File: src/rtl/mon_pkg.sv
// mon_pkg: shared constants and types for the instruction monitor event scheduler.
//   - opcode constants for the classifier
//   - event kind codes carried in each FIFO entry
//   - FSM state encoding
//   - classify(): maps an instruction word to an event kind (KIND_NONE = no event)
package mon_pkg;

  localparam logic [5:0] OP_RTYPE = 6'h00;
  localparam logic [5:0] OP_J     = 6'h02;
  localparam logic [5:0] OP_JAL   = 6'h03;

  localparam logic [1:0] KIND_NONE = 2'b00;
  localparam logic [1:0] KIND_R    = 2'b01;
  localparam logic [1:0] KIND_J    = 2'b10;
  localparam logic [1:0] KIND_JAL  = 2'b11;

  // One FIFO entry: {kind[1:0], pc[31:0]}
  localparam int EV_W = 34;

  typedef enum logic [1:0] {
    IDLE  = 2'b00,
    RUN   = 2'b01,
    DRAIN = 2'b10
  } state_e;

  // The all-zero word is the canonical NOP; it shares the R-type opcode but is
  // never reported as an event.
  function automatic logic [1:0] classify(input logic [31:0] inst);
    logic [1:0] kind;
    case (inst[31:26])
      OP_RTYPE: begin
        if (inst == 32'h0000_0000) begin
          kind = KIND_NONE;
        end else begin
          kind = KIND_R;
        end
      end
      OP_J:    kind = KIND_J;
      OP_JAL:  kind = KIND_JAL;
      default: kind = KIND_NONE;
    endcase
    return kind;
  endfunction

endpackage

File: src/rtl/mon_event_fifo.sv
// mon_event_fifo: synchronous FIFO for monitor events.
//   clk, rst   : clock, synchronous active-high reset (empties the FIFO)
//   push/wdata : write request and data; ignored when full unless a pop occurs
//                in the same cycle
//   pop        : read request; ignored when empty
//   rdata      : head entry, forced to zero while empty
//   full/empty : status flags
// Pointers carry one extra wrap bit so full and empty are distinguishable.
module mon_event_fifo
  import mon_pkg::*;
#(
  parameter int DEPTH = 4,
  parameter int WIDTH = EV_W
) (
  input  logic             clk,
  input  logic             rst,
  input  logic             push,
  input  logic             pop,
  input  logic [WIDTH-1:0] wdata,
  output logic [WIDTH-1:0] rdata,
  output logic             full,
  output logic             empty
);

  localparam int AW = $clog2(DEPTH);

  logic [AW:0]      wr_ptr_q, wr_ptr_d;
  logic [AW:0]      rd_ptr_q, rd_ptr_d;
  logic [WIDTH-1:0] mem_q [DEPTH];
  logic             push_ok;
  logic             pop_ok;

  assign empty   = (wr_ptr_q == rd_ptr_q);
  assign full    = (wr_ptr_q[AW] != rd_ptr_q[AW]) &&
                   (wr_ptr_q[AW-1:0] == rd_ptr_q[AW-1:0]);
  assign pop_ok  = pop && !empty;
  // A full FIFO still accepts a write when the head leaves in the same cycle.
  assign push_ok = push && (!full || pop_ok);
  assign rdata   = empty ? {WIDTH{1'b0}} : mem_q[rd_ptr_q[AW-1:0]];

  // Next pointer values
  always_comb begin
    wr_ptr_d = wr_ptr_q;
    rd_ptr_d = rd_ptr_q;
    if (push_ok) begin
      wr_ptr_d = wr_ptr_q + {{AW{1'b0}}, 1'b1};
    end else begin
      wr_ptr_d = wr_ptr_q;
    end
    if (pop_ok) begin
      rd_ptr_d = rd_ptr_q + {{AW{1'b0}}, 1'b1};
    end else begin
      rd_ptr_d = rd_ptr_q;
    end
  end

  // Pointer registers
  always_ff @(posedge clk) begin
    if (rst) begin
      wr_ptr_q <= {(AW+1){1'b0}};
      rd_ptr_q <= {(AW+1){1'b0}};
    end else begin
      wr_ptr_q <= wr_ptr_d;
      rd_ptr_q <= rd_ptr_d;
    end
  end

  // Storage; contents need no reset because the pointers define validity
  always_ff @(posedge clk) begin
    if (push_ok) begin
      mem_q[wr_ptr_q[AW-1:0]] <= wdata;
    end
  end

endmodule

File: src/rtl/mon_event_sched.sv
// mon_event_sched: instruction monitor event scheduler.
//   clk, rst           : clock, synchronous active-high reset
//   en                 : monitor enable (IDLE -> RUN, RUN -> DRAIN on drop)
//   in_valid, pc, inst : retired instruction stream
//   r, j               : registered one-cycle pulses for captured R-type / J-JAL
//   ev_valid/ev_ready  : event handshake to the consumer
//   ev_kind, ev_pc     : head event (zero while empty)
//   busy               : FSM not in IDLE
//   drop_cnt           : saturating count of events lost to overflow
// Build option: define MON_DROP_CNT_EN to instantiate the drop counter;
// otherwise drop_cnt is tied to zero and overflowed events vanish silently.
module mon_event_sched
  import mon_pkg::*;
#(
  parameter int DEPTH = 4,
  parameter int CNT_W = 16
) (
  input  logic             clk,
  input  logic             rst,
  input  logic             en,
  input  logic             in_valid,
  input  logic [31:0]      pc,
  input  logic [31:0]      inst,
  output logic             r,
  output logic             j,
  output logic             ev_valid,
  input  logic             ev_ready,
  output logic [1:0]       ev_kind,
  output logic [31:0]      ev_pc,
  output logic             busy,
  output logic [CNT_W-1:0] drop_cnt
);

  state_e          state_q, state_d;
  logic [1:0]      kind_s;
  logic            capture_s;
  logic            pop_s;
  logic            drop_s;
  logic            fifo_full_s;
  logic            fifo_empty_s;
  logic [EV_W-1:0] head_s;
  logic            r_q, r_d;
  logic            j_q, j_d;

  assign kind_s    = classify(inst);
  assign capture_s = (state_q == RUN) && in_valid && (kind_s != KIND_NONE);
  assign pop_s     = ev_valid && ev_ready;
  assign drop_s    = capture_s && fifo_full_s && !pop_s;

  mon_event_fifo #(
    .DEPTH (DEPTH),
    .WIDTH (EV_W)
  ) u_fifo (
    .clk   (clk),
    .rst   (rst),
    .push  (capture_s),
    .pop   (pop_s),
    .wdata ({kind_s, pc}),
    .rdata (head_s),
    .full  (fifo_full_s),
    .empty (fifo_empty_s)
  );

  assign ev_valid = !fifo_empty_s;
  assign ev_kind  = head_s[33:32];
  assign ev_pc    = head_s[31:0];
  assign busy     = (state_q != IDLE);
  assign r        = r_q;
  assign j        = j_q;

  // Next state and capture pulses
  always_comb begin
    state_d = state_q;
    r_d     = capture_s && (kind_s == KIND_R);
    j_d     = capture_s && ((kind_s == KIND_J) || (kind_s == KIND_JAL));
    case (state_q)
      IDLE: begin
        if (en) begin
          state_d = RUN;
        end else begin
          state_d = IDLE;
        end
      end
      RUN: begin
        if (!en) begin
          state_d = DRAIN;
        end else begin
          state_d = RUN;
        end
      end
      DRAIN: begin
        if (en) begin
          state_d = RUN;
        end else if (fifo_empty_s) begin
          state_d = IDLE;
        end else begin
          state_d = DRAIN;
        end
      end
      default: state_d = IDLE;
    endcase
  end

  // State and pulse registers
  always_ff @(posedge clk) begin
    if (rst) begin
      state_q <= IDLE;
      r_q     <= 1'b0;
      j_q     <= 1'b0;
    end else begin
      state_q <= state_d;
      r_q     <= r_d;
      j_q     <= j_d;
    end
  end

`ifdef MON_DROP_CNT_EN
  logic [CNT_W-1:0] drop_cnt_q, drop_cnt_d;

  // Saturating increment on each dropped event
  always_comb begin
    drop_cnt_d = drop_cnt_q;
    if (drop_s && (drop_cnt_q != {CNT_W{1'b1}})) begin
      drop_cnt_d = drop_cnt_q + {{(CNT_W-1){1'b0}}, 1'b1};
    end else begin
      drop_cnt_d = drop_cnt_q;
    end
  end

  // Drop counter register
  always_ff @(posedge clk) begin
    if (rst) begin
      drop_cnt_q <= {CNT_W{1'b0}};
    end else begin
      drop_cnt_q <= drop_cnt_d;
    end
  end

  assign drop_cnt = drop_cnt_q;
`else
  logic unused_drop_s;
  assign unused_drop_s = drop_s;
  assign drop_cnt      = {CNT_W{1'b0}};
`endif

endmodule

File: config.mk
export PLATFORM = ihp-sg13g2
export DESIGN_NAME = mon_event_sched
export DESIGN_NICKNAME = d
export VERILOG_FILES = /design/src/rtl/mon_pkg.sv /design/src/rtl/mon_event_fifo.sv /design/src/rtl/mon_event_sched.sv
export SDC_FILE = /design/constraint.sdc
export NUM_CORES = 1
export LEC_CHECK = 0
export BUFFER_PORTS_ARGS = -buffer_cell sg13g2_buf_4
export CORE_UTILIZATION = 35
export CTS_CLUSTER_SIZE = 6
export DETAILED_ROUTE_END_ITERATION = 10
export GPL_ROUTABILITY_DRIVEN = 0
export SLEW_MARGIN = 40
export SYNTH_ARGS = -nofsm -noshare
export SYNTH_HDL_FRONTEND = slang
export SYNTH_SLANG_ARGS = --single-unit
File: constraint.sdc
create_clock -name clk -period 4.2 [get_ports clk]
set_clock_uncertainty 0.1 [all_clocks]
set_input_delay 0.21 -clock clk [delete_from_list [all_inputs] [get_ports clk]]
set_output_delay 0.21 -clock clk [all_outputs]
set_load 0.02 [all_outputs]
==> key figures, run 1 <==
STA
  – Setup_tns: 0 ps
  – RSZ-0062 raised after global routing: no
  – Final slew viol count: 0
  – Setup Viol. Count Final: 0
  – Slew headroom: 66.39%
  – Fmax: between 0.4 and 0.5 GHz
  – Final Hold Viols: 0
  – Min Tclk post-route: about 2400 ps
  – Final period utilization: around 58%
  – Slew @ Worst Pin: 842.7 ps
  – Max-fanout violation count: 1
  – Final Worst Setup Slack: between 1500 and 2000 ps

Floorplan
  – Initial Utilization: between 30% and 40%
  – N_taps: 0
  – Boundary Pins: 123
  – Die height: between 200 and 250 um
  – Core Area: approximately 36,000 sq um
  – Die width: 228.5 um
  – Die area: approximately 52,000 sq um
  – Site row count: 50

Routing
  – Number of vias per cell: 5.333
  – Residual DRC: 0
  – Routed Antenna Nets: 0
  – DRT Pass-1 Iters: 4
  – Vias: ~4,400
  – DR WL/cell: 27.90 um
  – Detailed-route wire length: around 23,000 um
  – Drt initial violations: around 140

Clock network
  – CTS root buffer: buf_8
  – TritonCTS Buffers: 49
  – CTS sink cnt: 148
  – H-Tree Depth: 5
  – Setup bufs post-CTS: 0
  – Clk slew on worst S/H paths: 30 ps
  – Cts hold-fix bufs: 40
  – Clock Latency Late Sink: approximately 370 ps
  – CTS tree: built
  – CTS Buffer Depth: 3
  – Post-CTS Resized: 0

Worst setup path
  – CP Data Required Time: approximately 4000 ps
  – Startpoint Class: register
  – Critical path fanouts, max: 6
  – Worst Path Arrival: between 2000 and 2500 ps
  – Crit Path Class: reg2out
  – Crit. End Element: output pin

Cells and area
  – Area growth syn-to-layout: 32.72%
  – Commonest cells after routing, fill and taps aside: 148 x dfrbpq_1, 148 x tiehi, 135 x mux2_1, 106 x buf_4, 40 x dlygate4sd3_1
  – N_diodes: 0
  – Share of layout cells above drive strength 1: between 10% and 20%
  – Final nets: roughly 890

GRT
  – GRT overflow: 0
  – Vias in the first global route: slightly above 5,000
  – First-pass GRT wire length: approximately 36,000 um
  – Initial antenna violation count: 0
  – Total track usage: under 10%
  – Largest net degree at the start of global routing: 17

Place
  – Setup WS pre-CTS: around 1800 ps
  – Hpwl dp: between 15,000 and 20,000 um
  – Port Buf Inserts: roughly 110

Flow run
  – Max Cap Viol: 0

Pwr
  – Leakage: ~1300 nW
  – Maximum VDD drop: about 0.0034 V
  – Power Density: 216.2 nW/um^2

Synthesis
  – Syn Std Cell Area: 13,100 sq um
  – Yosys reg bits: 148
  – Yosys cell types: 31
  – Avg Cell Area, Syn: 27.17 sq um
  – Top area cells in the synthesized netlist: dfrbpq_1 55%, mux2_1 19%, mux4_1 9.9%
  – Sequential-to-total area share from yosys stat: a little under three fifths
  – Ys Warns: 1
  – Top cell type's share of synthesized area: between 50% and 60%
  – Post-Syn Instances: between 400 and 500
  – Post-synth top area cell: dfrbpq_1

Hold path
  – Hold Crit Class: in2reg

Status
  – Failing checks: max-fanout violations
  – Status: finished with violations
## cell usage after synthesis
| master | n |
|---|---|
| a21oi_1 | 7 |
| a221oi_1 | 6 |
| and2_1 | 35 |
| and3_1 | 1 |
| and4_1 | 2 |
| buf_1 | 32 |
| buf_16 | 12 |
| buf_2 | 4 |
| buf_8 | 4 |
| dfrbpq_1 | 148 |
| inv_1 | 4 |
| mux2_1 | 135 |
| mux2_2 | 5 |
| mux4_1 | 34 |
| nand2_1 | 2 |
| nand2b_1 | 3 |
| nand3_1 | 2 |
| nand3b_1 | 2 |
| nor2_1 | 8 |
| nor2b_1 | 6 |
| nor3_1 | 3 |
| nor4_1 | 6 |
| nor4_2 | 1 |
| o21ai_1 | 2 |
| or2_1 | 2 |
| or3_1 | 2 |
| or4_1 | 8 |
| or4_2 | 1 |
| tiehi | 1 |
| tielo | 1 |
| xnor2_1 | 3 |
## routing by layer
layer	track usage (%)	vias up	routed length, um
Metal5	0	-	0
Metal4	0	0	214
Metal3	10.17	46	10630
Metal2	14.56	1967	12430
Metal1	-	2435	-
## report_power, final
part           internal (W)  total, W  switching, W
registers           0.00196   0.00197     0.0000111
logic             0.0000966  0.000157     0.0000604
clock network       0.00114   0.00163      0.000497
total               0.00319   0.00376      0.000568
## through the flow
stage	area [sq um]	utilization, %	instances	hold WS [ps]	total power, W
3_5_place_dp	15160	41.57	733	209.7	0.002115
2_1_floorplan	14270	-	644	168.7	0.002059
4_1_cts	17380	47.67	834	169.4	0.003779
5_1_grt	17380	47.67	834	202.0	0.003864
6_report	17380	47.67	834	199.6	0.003759
3_3_place_gp	15160	41.57	733	206.9	0.002115
## cells by family after synthesis
group | Yosys count | share of synthesized area (%)
xor gates and xnor gates | 3 | 0.3325
muxes | 174 | 29.35
buffers and inverters | 56 | 7.092
AOI/OAI and AO/OA | 15 | 1.288
and+or+nand+nor | 84 | 6.469
other | 2 | 0.1108
DFF | 148 | 55.35
## worst paths after layout
kind	start	endpoint	slack, ps	cells after the start
worst max-delay path	register	ev_pc[21]	1760	6
worst min-delay path	inst[29]	u_fifo.mem_q[3][32]	200	5
worst min register to register	u_fifo.mem_q[0][29]	u_fifo.mem_q[0][29]	210	1
worst max register to register	state_q[0]	u_fifo.mem_q[3][17]	1870	6
## sequential cells by signal (all words and copies together), names as in the netlist, named ones only
register and count:
j 1, state_q 2, r 1, u_fifo.mem_q 136
u_fifo.wr_ptr_q 3, u_fifo.rd_ptr_q 3
## final cells by class
| type | instances | area [sq um] |
|---|---|---|
| fillers | 2024 | 19090 |
| multi-input cells | 276 | 4904 |
| inverters | 4 | 21.77 |
| clock inverters | 12 | 65.32 |
| clock buffers | 49 | 1504 |
| flip-flops and latches | 148 | 7250 |
| tie cells | 164 | 1190 |
| repair buffers | 181 | 2448 |
## critical path: stages (launching register included)
cell and delay [ps]:
dfrbpq_1 330, buf_1 300, buf_1 340, buf_1 320, mux4_1 310, and2_1 90, buf_4 80
(Power assumes the default switching activity.)
==> run 2: changes to the inputs <==
--- a/config.mk
+++ b/config.mk
@@ -5,6 +5,7 @@
 export SDC_FILE = /design/constraint.sdc
 export NUM_CORES = 1
 export LEC_CHECK = 0
+export ABC_AREA = 1
 export BUFFER_PORTS_ARGS = -buffer_cell sg13g2_buf_4
 export CORE_UTILIZATION = 35
 export CTS_CLUSTER_SIZE = 6
==> constraint.sdc (replaced) <==
create_clock -name clk -period 2 [get_ports clk]
set_clock_uncertainty 0.1 [all_clocks]
set_input_delay 0.1 -clock clk [delete_from_list [all_inputs] [get_ports clk]]
set_output_delay 0.1 -clock clk [all_outputs]
set_load 0.02 [all_outputs]
==> key figures, run 2 <==
Cells and area
  – Commonest cells after routing, fill and taps aside: 223 x nand2_1, 148 x dfrbpq_1, 148 x tiehi, 107 x buf_4, 97 x inv_1 (was 148 x dfrbpq_1, 148 x tiehi, 135 x mux2_1, 106 x buf_4, 40 x dlygate4sd3_1)
  – Area growth syn-to-layout: 34.41% (was 32.72%)
  – N_diodes: 0 (unchanged)
  – Final nets: 1,345 (was 893)
  – Multi-input gate area: 5262 sq um (was 4904 sq um)
  – Fin util: 47.76% (was 47.67%)
  – Max FFs per register: 136 (unchanged)
  – Reg area: 7250 sq um (unchanged)
  – Share of layout cells above drive strength 1: 13.84% (was 19.54%)
  – # fillers: 2,306 (was 2,024)
  – Commonest non-fill, non-tap cell in the layout: nand2_1
  – Final instance area: 18,650 sq um (was 17,380 sq um)

STA
  – Setup Viol. Count Final: 0 (unchanged)
  – Final period utilization: 93.16%
  – Min Tclk post-route: about 1900 ps
  – Slew headroom: 85.14% (was 66.39%)
  – Setup_tns: 0 ps (unchanged)
  – Slew @ Worst Pin: 372.5 ps (was 842.7 ps)
  – Fmax: about 0.54 GHz
  – Max-fanout violation count: 1 (unchanged)
  – Final Hold Viols: 0 (unchanged)
  – Final slew viol count: 0 (unchanged)
  – RSZ-0062 raised after global routing: no (unchanged)

Synthesis
  – Top cell type's share of synthesized area: 52.25% (was 55.35%)
  – Ys flop type: dfrbpq_1 (unchanged)
  – Ys Warns: 1 (unchanged)
  – Top area cells in the synthesized netlist: dfrbpq_1 52%, nand2_1 12%, nand3_1 5.0% (was dfrbpq_1 55%, mux2_1 19%, mux4_1 9.9%)
  – Simple-Gate Fraction of Synth Area: 23.53% (was 6.469%)
  – Post-Syn Instances: 903 (was 482)
  – Most frequent cell after synthesis: nand2_1 (was dfrbpq_1)
  – Post-synthesis compound-gate area fraction: 9.588% (was 1.288%)
  – Yosys cell types: 26 (was 31)
  – Largest family of logic cells by synthesized area: simple AND/OR/NAND/NOR gates (was multiplexers)
  – Post-synth top cells: 223 x nand2_1, 148 x dfrbpq_1, 86 x inv_1 (was 148 x dfrbpq_1, 135 x mux2_1, 35 x and2_1)
  – Syn Std Cell Area: 13,880 sq um (was 13,100 sq um)
  – Sequential-to-total area share from yosys stat: 52.25% (was 55.35%)
  – Post-synth top area cell: dfrbpq_1 (unchanged)
  – Avg Cell Area, Syn: 15.37 sq um (was 27.17 sq um)
  – Yosys reg bits: 148 (unchanged)
  – XOR/XNOR share of the synthesized area: 0.3138% (was 0.3325%)
  – Mux share of post-synthesis cell area: 4.445% (was 29.35%)

Place
  – Placed cell area: 16,380 sq um (was 15,160 sq um)
  – Hpwl dp: 21,470 um (was 17,350 um)
  – Port Buf Inserts: 106 (unchanged)

Routing
  – DRT Pass-1 Iters: 4 (unchanged)
  – Drt initial violations: 280 (was 137)
  – Vias: 6,510 (was 4,448)
  – Number of vias per cell: 5.062 (was 5.333)
  – DR WL/cell: 21.74 um (was 27.90 um)
  – Residual DRC: 0 (unchanged)
  – Detailed-route wire length: 27,960 um (was 23,270 um)
  – Routed Antenna Nets: 0 (unchanged)

Worst setup path
  – Reg2Reg Launch Point: u_fifo.wr_ptr_q[0] (was state_q[0])
  – Crit Path Class: in2reg (was reg2out)
  – R2r setup slk: 430 ps (was 1870 ps)
  – CP Data Required Time: 2140 ps (was 3890 ps)
  – Startpoint Class: input pin (was register)
  – Crit. End Element: register (was output pin)
  – Crit. Startpoint: inst[29]
  – CP Capture Point: u_fifo.mem_q[2][31] (was ev_pc[21])
  – Critical path fanouts, max: 8 (was 6)
  – Slowest cell delay on critical path: 410 ps (was 340 ps)
  – Worst path cell trace: dlygate4sd3_1 > buf_4 > nor4_2 > dlygate4sd3_1 > nand2_1 > inv_1 > nand2_2 > nand2_2 > nand3_1 > buf_4 > buf_1 > nand2_1 > nand2_1 (was buf_1 > buf_1 > buf_1 > mux4_1 > and2_1 > buf_4)
  – Worst Path Arrival: 2010 ps (was 2130 ps)
  – RR Endpoint: u_fifo.mem_q[1][16] (was u_fifo.mem_q[3][17])
  – Reg2reg path depth: 10 (was 6)
  – Slowest-stage cell, CP: dlygate4sd3_1 (was buf_1)
  – CP dominant cell by count: nand2_1 (was buf_1)

GRT
  – Largest net degree at the start of global routing: 17 (unchanged)
  – Total track usage: 6.873% (was 6.081%)
  – First-pass GRT wire length: 44,010 um (was 36,060 um)
  – Initial antenna violation count: 0 (unchanged)
  – GRT overflow: 0 (unchanged)
  – Vias in the first global route: 6,834 (was 5,072)

Flow run
  – Max Cap Viol: 0 (unchanged)

Clock network
  – CTS Buffer Depth: 3 (unchanged)
  – CTS root buffer: buf_8 (unchanged)
  – CTS sink cnt: 148 (unchanged)
  – Clk slew on worst S/H paths: 30 ps (about the same)
  – Setup bufs post-CTS: 0 (unchanged)
  – CTS tree: built (unchanged)
  – TritonCTS Buffers: 49 (unchanged)
  – Clock Latency Late Sink: 360 ps (was 370 ps)
  – H-Tree Depth: 5 (unchanged)

Floorplan
  – Die width: 234.1 um (was 228.5 um)
  – Die area: 54,820 sq um (was 52,190 sq um)
  – Die height: 234.1 um (was 228.5 um)
  – Boundary Pins: 123 (unchanged)
  – N_taps: 0 (unchanged)
  – Site row count: 52 (was 50)
  – Core Area: 39,060 sq um (was 36,470 sq um)
  – Initial Utilization: 35.53% (was 35.92%)

Status
  – Failing checks: max-fanout violations (unchanged)
  – Status: finished with violations (unchanged)

Pwr
  – Leakage: 1392 nW (was 1321 nW)
  – Maximum VDD drop: 0.008696 V (was 0.003438 V)
  – Power Density: 424.9 nW/um^2 (was 216.2 nW/um^2)

Hold path
  – WHS Path Cells: 6 (was 5)
  – Hold Crit Class: in2reg (unchanged)
==> run 2: changes by cell type in the layout (fill, tap and decap cells not counted), sizes merged, moves of 52 or more <==
cell   previous run  this run
o21ai             2        67
nor2              8        60
buf             190       244
nand2             2       229
nand3             2        76
mux2            140        34
inv              16        98
==> run 2: layout make-up <==
cell class / instances / area share (%)
inverter: 86 / 2.519
clock inverter: 12 / 0.3502
timing repair buffer: 238 / 15.61
multi-input combinational: 589 / 28.21
sequential: 148 / 38.87
tie: 164 / 6.381
clock buffer: 49 / 8.063
==> run 2: per-layer routing <==
metal / track usage (%) / routed length (um) / vias up
Metal1: - / - / 3610
Metal2: 16.58 / 14840 / 2808
Metal3: 11.36 / 12720 / 88
Metal4: 0.05561 / 388 / 4
Metal5: 0 / 8 / -
==> run 2: metrics by stage <==
stage / setup slack [ps] / std cells / power, W / hold WS (ps)
floorplan: 775.9 / 1065 / 0.004344 / 58.72
global placement: 402.1 / 1182 / 0.004466 / 139.4
detailed placement: 382.8 / 1182 / 0.004468 / 139.6
CTS: 1.523 / 1286 / 0.007961 / 16.10
global route: 4.944 / 1286 / 0.008146 / 50.33
finish: 136.7 / 1286 / 0.007925 / 52.58
==> run 2: where the power goes <==
part / total (W) / internal (W) / switching (W)
Sequential: 0.00414 / 0.00411 / 0.0000242
Combinational: 0.000353 / 0.000190 / 0.000164
Clock: 0.00343 / 0.00239 / 0.00105
Total: 0.00793 / 0.00669 / 0.00123
==> run 2: worst max-delay path: cells and delay by family <==
family | cells | cell delay (ps)
buf+inv | 6 | 1230
simple gates | 7 | 690
==> run 2: repair_timing <==
action / CTS / global route
setup endpoints to repair: 0 / 16
resized for setup: 0 / 3
hold buffers: 43 / 0
hold endpoints to repair: 147 / 0
==> run 2: cells by family (layout without fill, tap and decap cells) <==
family,after synthesis,after routing
compound gates,139,139
mux,34,34
other cells,2,164
buf+inv,164,385
xor+xnor,3,3
simple gates,413,413
flops,148,148
==> run 2: how the worst min path moves through the flow <==
stage                         from                 end  slack [ps]
after floorplan                rst            register          60
after global placement          en          state_q[1]         140
after detailed placement        en          state_q[1]         140
after CTS                 inst[30]  u_fifo.wr_ptr_q[0]          20
after global routing      inst[30]  u_fifo.wr_ptr_q[0]          50
final                     inst[30]  u_fifo.wr_ptr_q[0]          50
==> run 3: changes to the inputs <==
--- a/config.mk
+++ b/config.mk
@@ -8,9 +8,11 @@
 export ABC_AREA = 1
 export BUFFER_PORTS_ARGS = -buffer_cell sg13g2_buf_4
 export CORE_UTILIZATION = 35
+export CTS_BUF_LIST = sg13g2_buf_16
 export CTS_CLUSTER_SIZE = 6
 export DETAILED_ROUTE_END_ITERATION = 10
 export GPL_ROUTABILITY_DRIVEN = 0
+export REMOVE_ABC_BUFFERS = 1
 export SLEW_MARGIN = 40
 export SYNTH_ARGS = -nofsm -noshare
 export SYNTH_HDL_FRONTEND = slang
==> key figures, run 3 (same netlist as run 2, synthesis figures left out) <==
Cells and area
  – Final instance area: 19,390 sq um (was 18,650 sq um)
  – Area growth syn-to-layout: 39.73% (was 34.41%)
  – N_diodes: 0 (unchanged)
  – # fillers: 2,282 (was 2,306)
  – Commonest cells after routing, fill and taps aside: 223 x nand2_1, 148 x dfrbpq_1, 148 x tiehi, 107 x buf_4, 98 x inv_1 (was 223 x nand2_1, 148 x dfrbpq_1, 148 x tiehi, 107 x buf_4, 97 x inv_1)
  – Final nets: 1,349 (was 1,345)
  – Commonest non-fill, non-tap cell in the layout: nand2_1 (unchanged)
  – Max FFs per register: 136 (unchanged)
  – Share of layout cells above drive strength 1: 13.41% (was 13.84%)

Routing
  – DR WL/cell: 22.30 um (was 21.74 um)
  – Number of vias per cell: 5.026 (was 5.062)
  – Detailed-route wire length: 28,760 um (was 27,960 um)
  – Metal4 WL: 408 um (was 388 um)
  – Metal2 WL: 15,160 um (was 14,840 um)
  – Residual DRC: 0 (unchanged)
  – Metal3 WL: 13,200 um (was 12,720 um)
  – Vias: 6,483 (was 6,510)
  – DRT Pass-1 Iters: 4 (unchanged)
  – Top routing layer in use: Metal4 (was Metal5)
  – Routed Antenna Nets: 0 (unchanged)
  – Drt initial violations: 237 (was 280)

STA
  – Slew @ Worst Pin: 379.3 ps (was 372.5 ps)
  – Slew headroom: 84.87% (was 85.14%)
  – Final Hold Viols: 0 (unchanged)
  – Final slew viol count: 0 (unchanged)
  – Fmax: 0.5618 GHz (was 0.5367 GHz)
  – Hold Worst Slack: 25.21 ps (was 52.58 ps)
  – RSZ-0062 raised after global routing: no (unchanged)
  – Max-fanout violation count: 1 (unchanged)
  – Setup Viol. Count Final: 0 (unchanged)
  – Final period utilization: 89.00% (was 93.16%)
  – Setup_tns: 0 ps (unchanged)
  – Min Tclk post-route: 1780 ps (was 1863 ps)

Floorplan
  – Die height: 234.1 um (unchanged)
  – Die width: 234.1 um (unchanged)
  – N_taps: 0 (unchanged)
  – Initial Utilization: 35.53% (unchanged)
  – Die area: 54,820 sq um (unchanged)
  – Core Area: 39,060 sq um (unchanged)
  – Site row count: 52 (unchanged)
  – Boundary Pins: 123 (unchanged)

GRT
  – Largest net degree at the start of global routing: 17 (unchanged)
  – First-pass GRT wire length: 45,930 um (was 44,010 um)
  – Vias in the first global route: 6,957 (was 6,834)
  – Initial antenna violation count: 0 (unchanged)
  – Total track usage: 7.189% (was 6.873%)
  – GRT overflow: 0 (unchanged)

Worst setup path
  – Top delay family on crit path: buffers and inverters (unchanged)
  – CP dominant cell by count: buf_1 (was nand2_1)
  – Crit. End Element: output pin (was register)
  – CP Data Required Time: 1800 ps (was 2140 ps)
  – Crit path depth: 6 (was 13)
  – Slowest-stage cell, CP: dfrbpq_1 (was dlygate4sd3_1)
  – R2r setup slk: 400 ps (was 430 ps)
  – Reg2reg path depth: 11 (was 10)
  – Startpoint Class: register (was input pin)
  – Worst Path Arrival: 1580 ps (was 2010 ps)
  – Slowest cell delay on critical path: 320 ps (was 410 ps)
  – Critical path fanouts, max: 8 (unchanged)
  – Crit path buffers/inverters: 3 (was 6)
  – Reg2Reg Launch Point: u_fifo.wr_ptr_q[0] (unchanged)
  – Crit Path Class: reg2out (was in2reg)
  – RR Endpoint: u_fifo.mem_q[0][24] (was u_fifo.mem_q[1][16])
  – Worst path cell trace: buf_1 > buf_1 > mux2_1 > a22oi_1 > nor2_1 > buf_4 (was dlygate4sd3_1 > buf_4 > nor4_2 > dlygate4sd3_1 > nand2_1 > inv_1 > nand2_2 > nand2_2 > nand3_1 > buf_4 > buf_1 > nand2_1 > nand2_1)

Pwr
  – Leakage: 1361 nW (was 1392 nW)
  – Pint: 0.007869 W (was 0.006691 W)
  – Maximum VDD drop: 0.01227 V (was 0.008696 V)
  – P_sw: 0.001449 W (was 0.001233 W)
  – Gate power share: 3.8% (was 4.5%)
  – Sw Share: 15.55% (was 15.56%)
  – Final Power: 0.009319 W (was 0.007925 W)
  – Sequential share of power: 44.5% (was 52.2%)
  – Clock share of power: 51.7% (was 43.3%)
  – Power Density: 480.6 nW/um^2 (was 424.9 nW/um^2)

Clock network
  – Clock Latency Late Sink: 280 ps (was 360 ps)
  – H-Tree Depth: 5 (unchanged)
  – CTS tree: built (unchanged)
  – CTS Buffer Depth: 3 (unchanged)
  – CTS sink cnt: 148 (unchanged)
  – Post-CTS Resized: 0 (unchanged)
  – Clk slew on worst S/H paths: 20 ps (was 30 ps)
  – TritonCTS Buffers: 49 (unchanged)
  – CTS root buffer: buf_16 (was buf_8)
  – Setup bufs post-CTS: 0 (unchanged)

Place
  – Placed cell area: 16,450 sq um (was 16,380 sq um)
  – Hpwl dp: 21,630 um (was 21,470 um)
  – Port Buf Inserts: 106 (unchanged)

Hold path
  – WHS Path Cells: 4 (was 6)
  – Hold Crit Class: in2reg (unchanged)
  – Min-delay src: ev_ready (was inst[30])

Status
  – Status: finished with violations (unchanged)
  – Failing checks: max-fanout violations (unchanged)

Flow run
  – Max Cap Viol: 0 (unchanged)
[run 3: changes by cell type in the layout (fill, tap and decap cells not counted), sizes merged]
cell	delta
dlygate4sd3	-3
buf	+7
[run 3: per-stage QoR]
stage          setup slack, ps  instances  util [%]
3_3_place_gp             396.6       1189     42.12
3_5_place_dp             376.9       1189     42.12
2_1_floorplan           -274.1        987         -
6_report                 220.0       1290     49.65
4_1_cts                  203.4       1290     49.65
5_1_grt                  88.88       1290     49.65
[run 3: metal layers]
metal	track usage, %	up-vias
Metal1	-	3614
Metal2	17.39	2799
Metal3	11.89	70
Metal4	0	0
Metal5	0	-
[run 3: how the worst max path moves through the flow]
stage	to	slack [ps]
floorplan	ev_kind[0]	-270
global placement	u_fifo.mem_q[0][22]	400
detailed placement	u_fifo.mem_q[0][21]	380
CTS	ev_pc[24]	200
global route	ev_pc[24]	90
finish	ev_pc[24]	220
[run 3: power groups by stage]
stage / logic, W / clock network, W / registers, W
2_1_floorplan: 0.000171 / 0 / 0.00416
3_3_place_gp: 0.000297 / 0 / 0.00417
3_5_place_dp: 0.000299 / 0 / 0.00417
4_1_cts: 0.000350 / 0.00487 / 0.00415
5_1_grt: 0.000396 / 0.00501 / 0.00415
6_report: 0.000354 / 0.00482 / 0.00415
[run 3: cell type report]
| class | instances | area, sq um | share of cell area [%] |
|---|---|---|---|
| tie cells | 164 | 1190 | 6.138 |
| clock buffers | 49 | 2223 | 11.46 |
| inverters | 86 | 468.1 | 2.414 |
| multi-input cells | 589 | 5258 | 27.11 |
| repair buffers | 242 | 2938 | 15.15 |
| flip-flops and latches | 148 | 7250 | 37.39 |
| clock inverters | 12 | 65.32 | 0.3368 |
[run 3: timing repair]
action | 4_1_cts | 5_1_grt
endpoints found under the hold margin | 141 | 0
hold buffers | 40 | 0
endpoints found under the setup margin | 0 | 0
[run 3: worst reg2reg max path, stage by stage, from the launching register on]
cell      delay (ps)
dfrbpq_1         210
xnor2_1          110
nand2_1           50
inv_1             40
nand2_2           30
nand2_1          100
inv_1             70
nand3_1          330
buf_8            190
buf_2            120
nand2_1           60
nand2_1           70
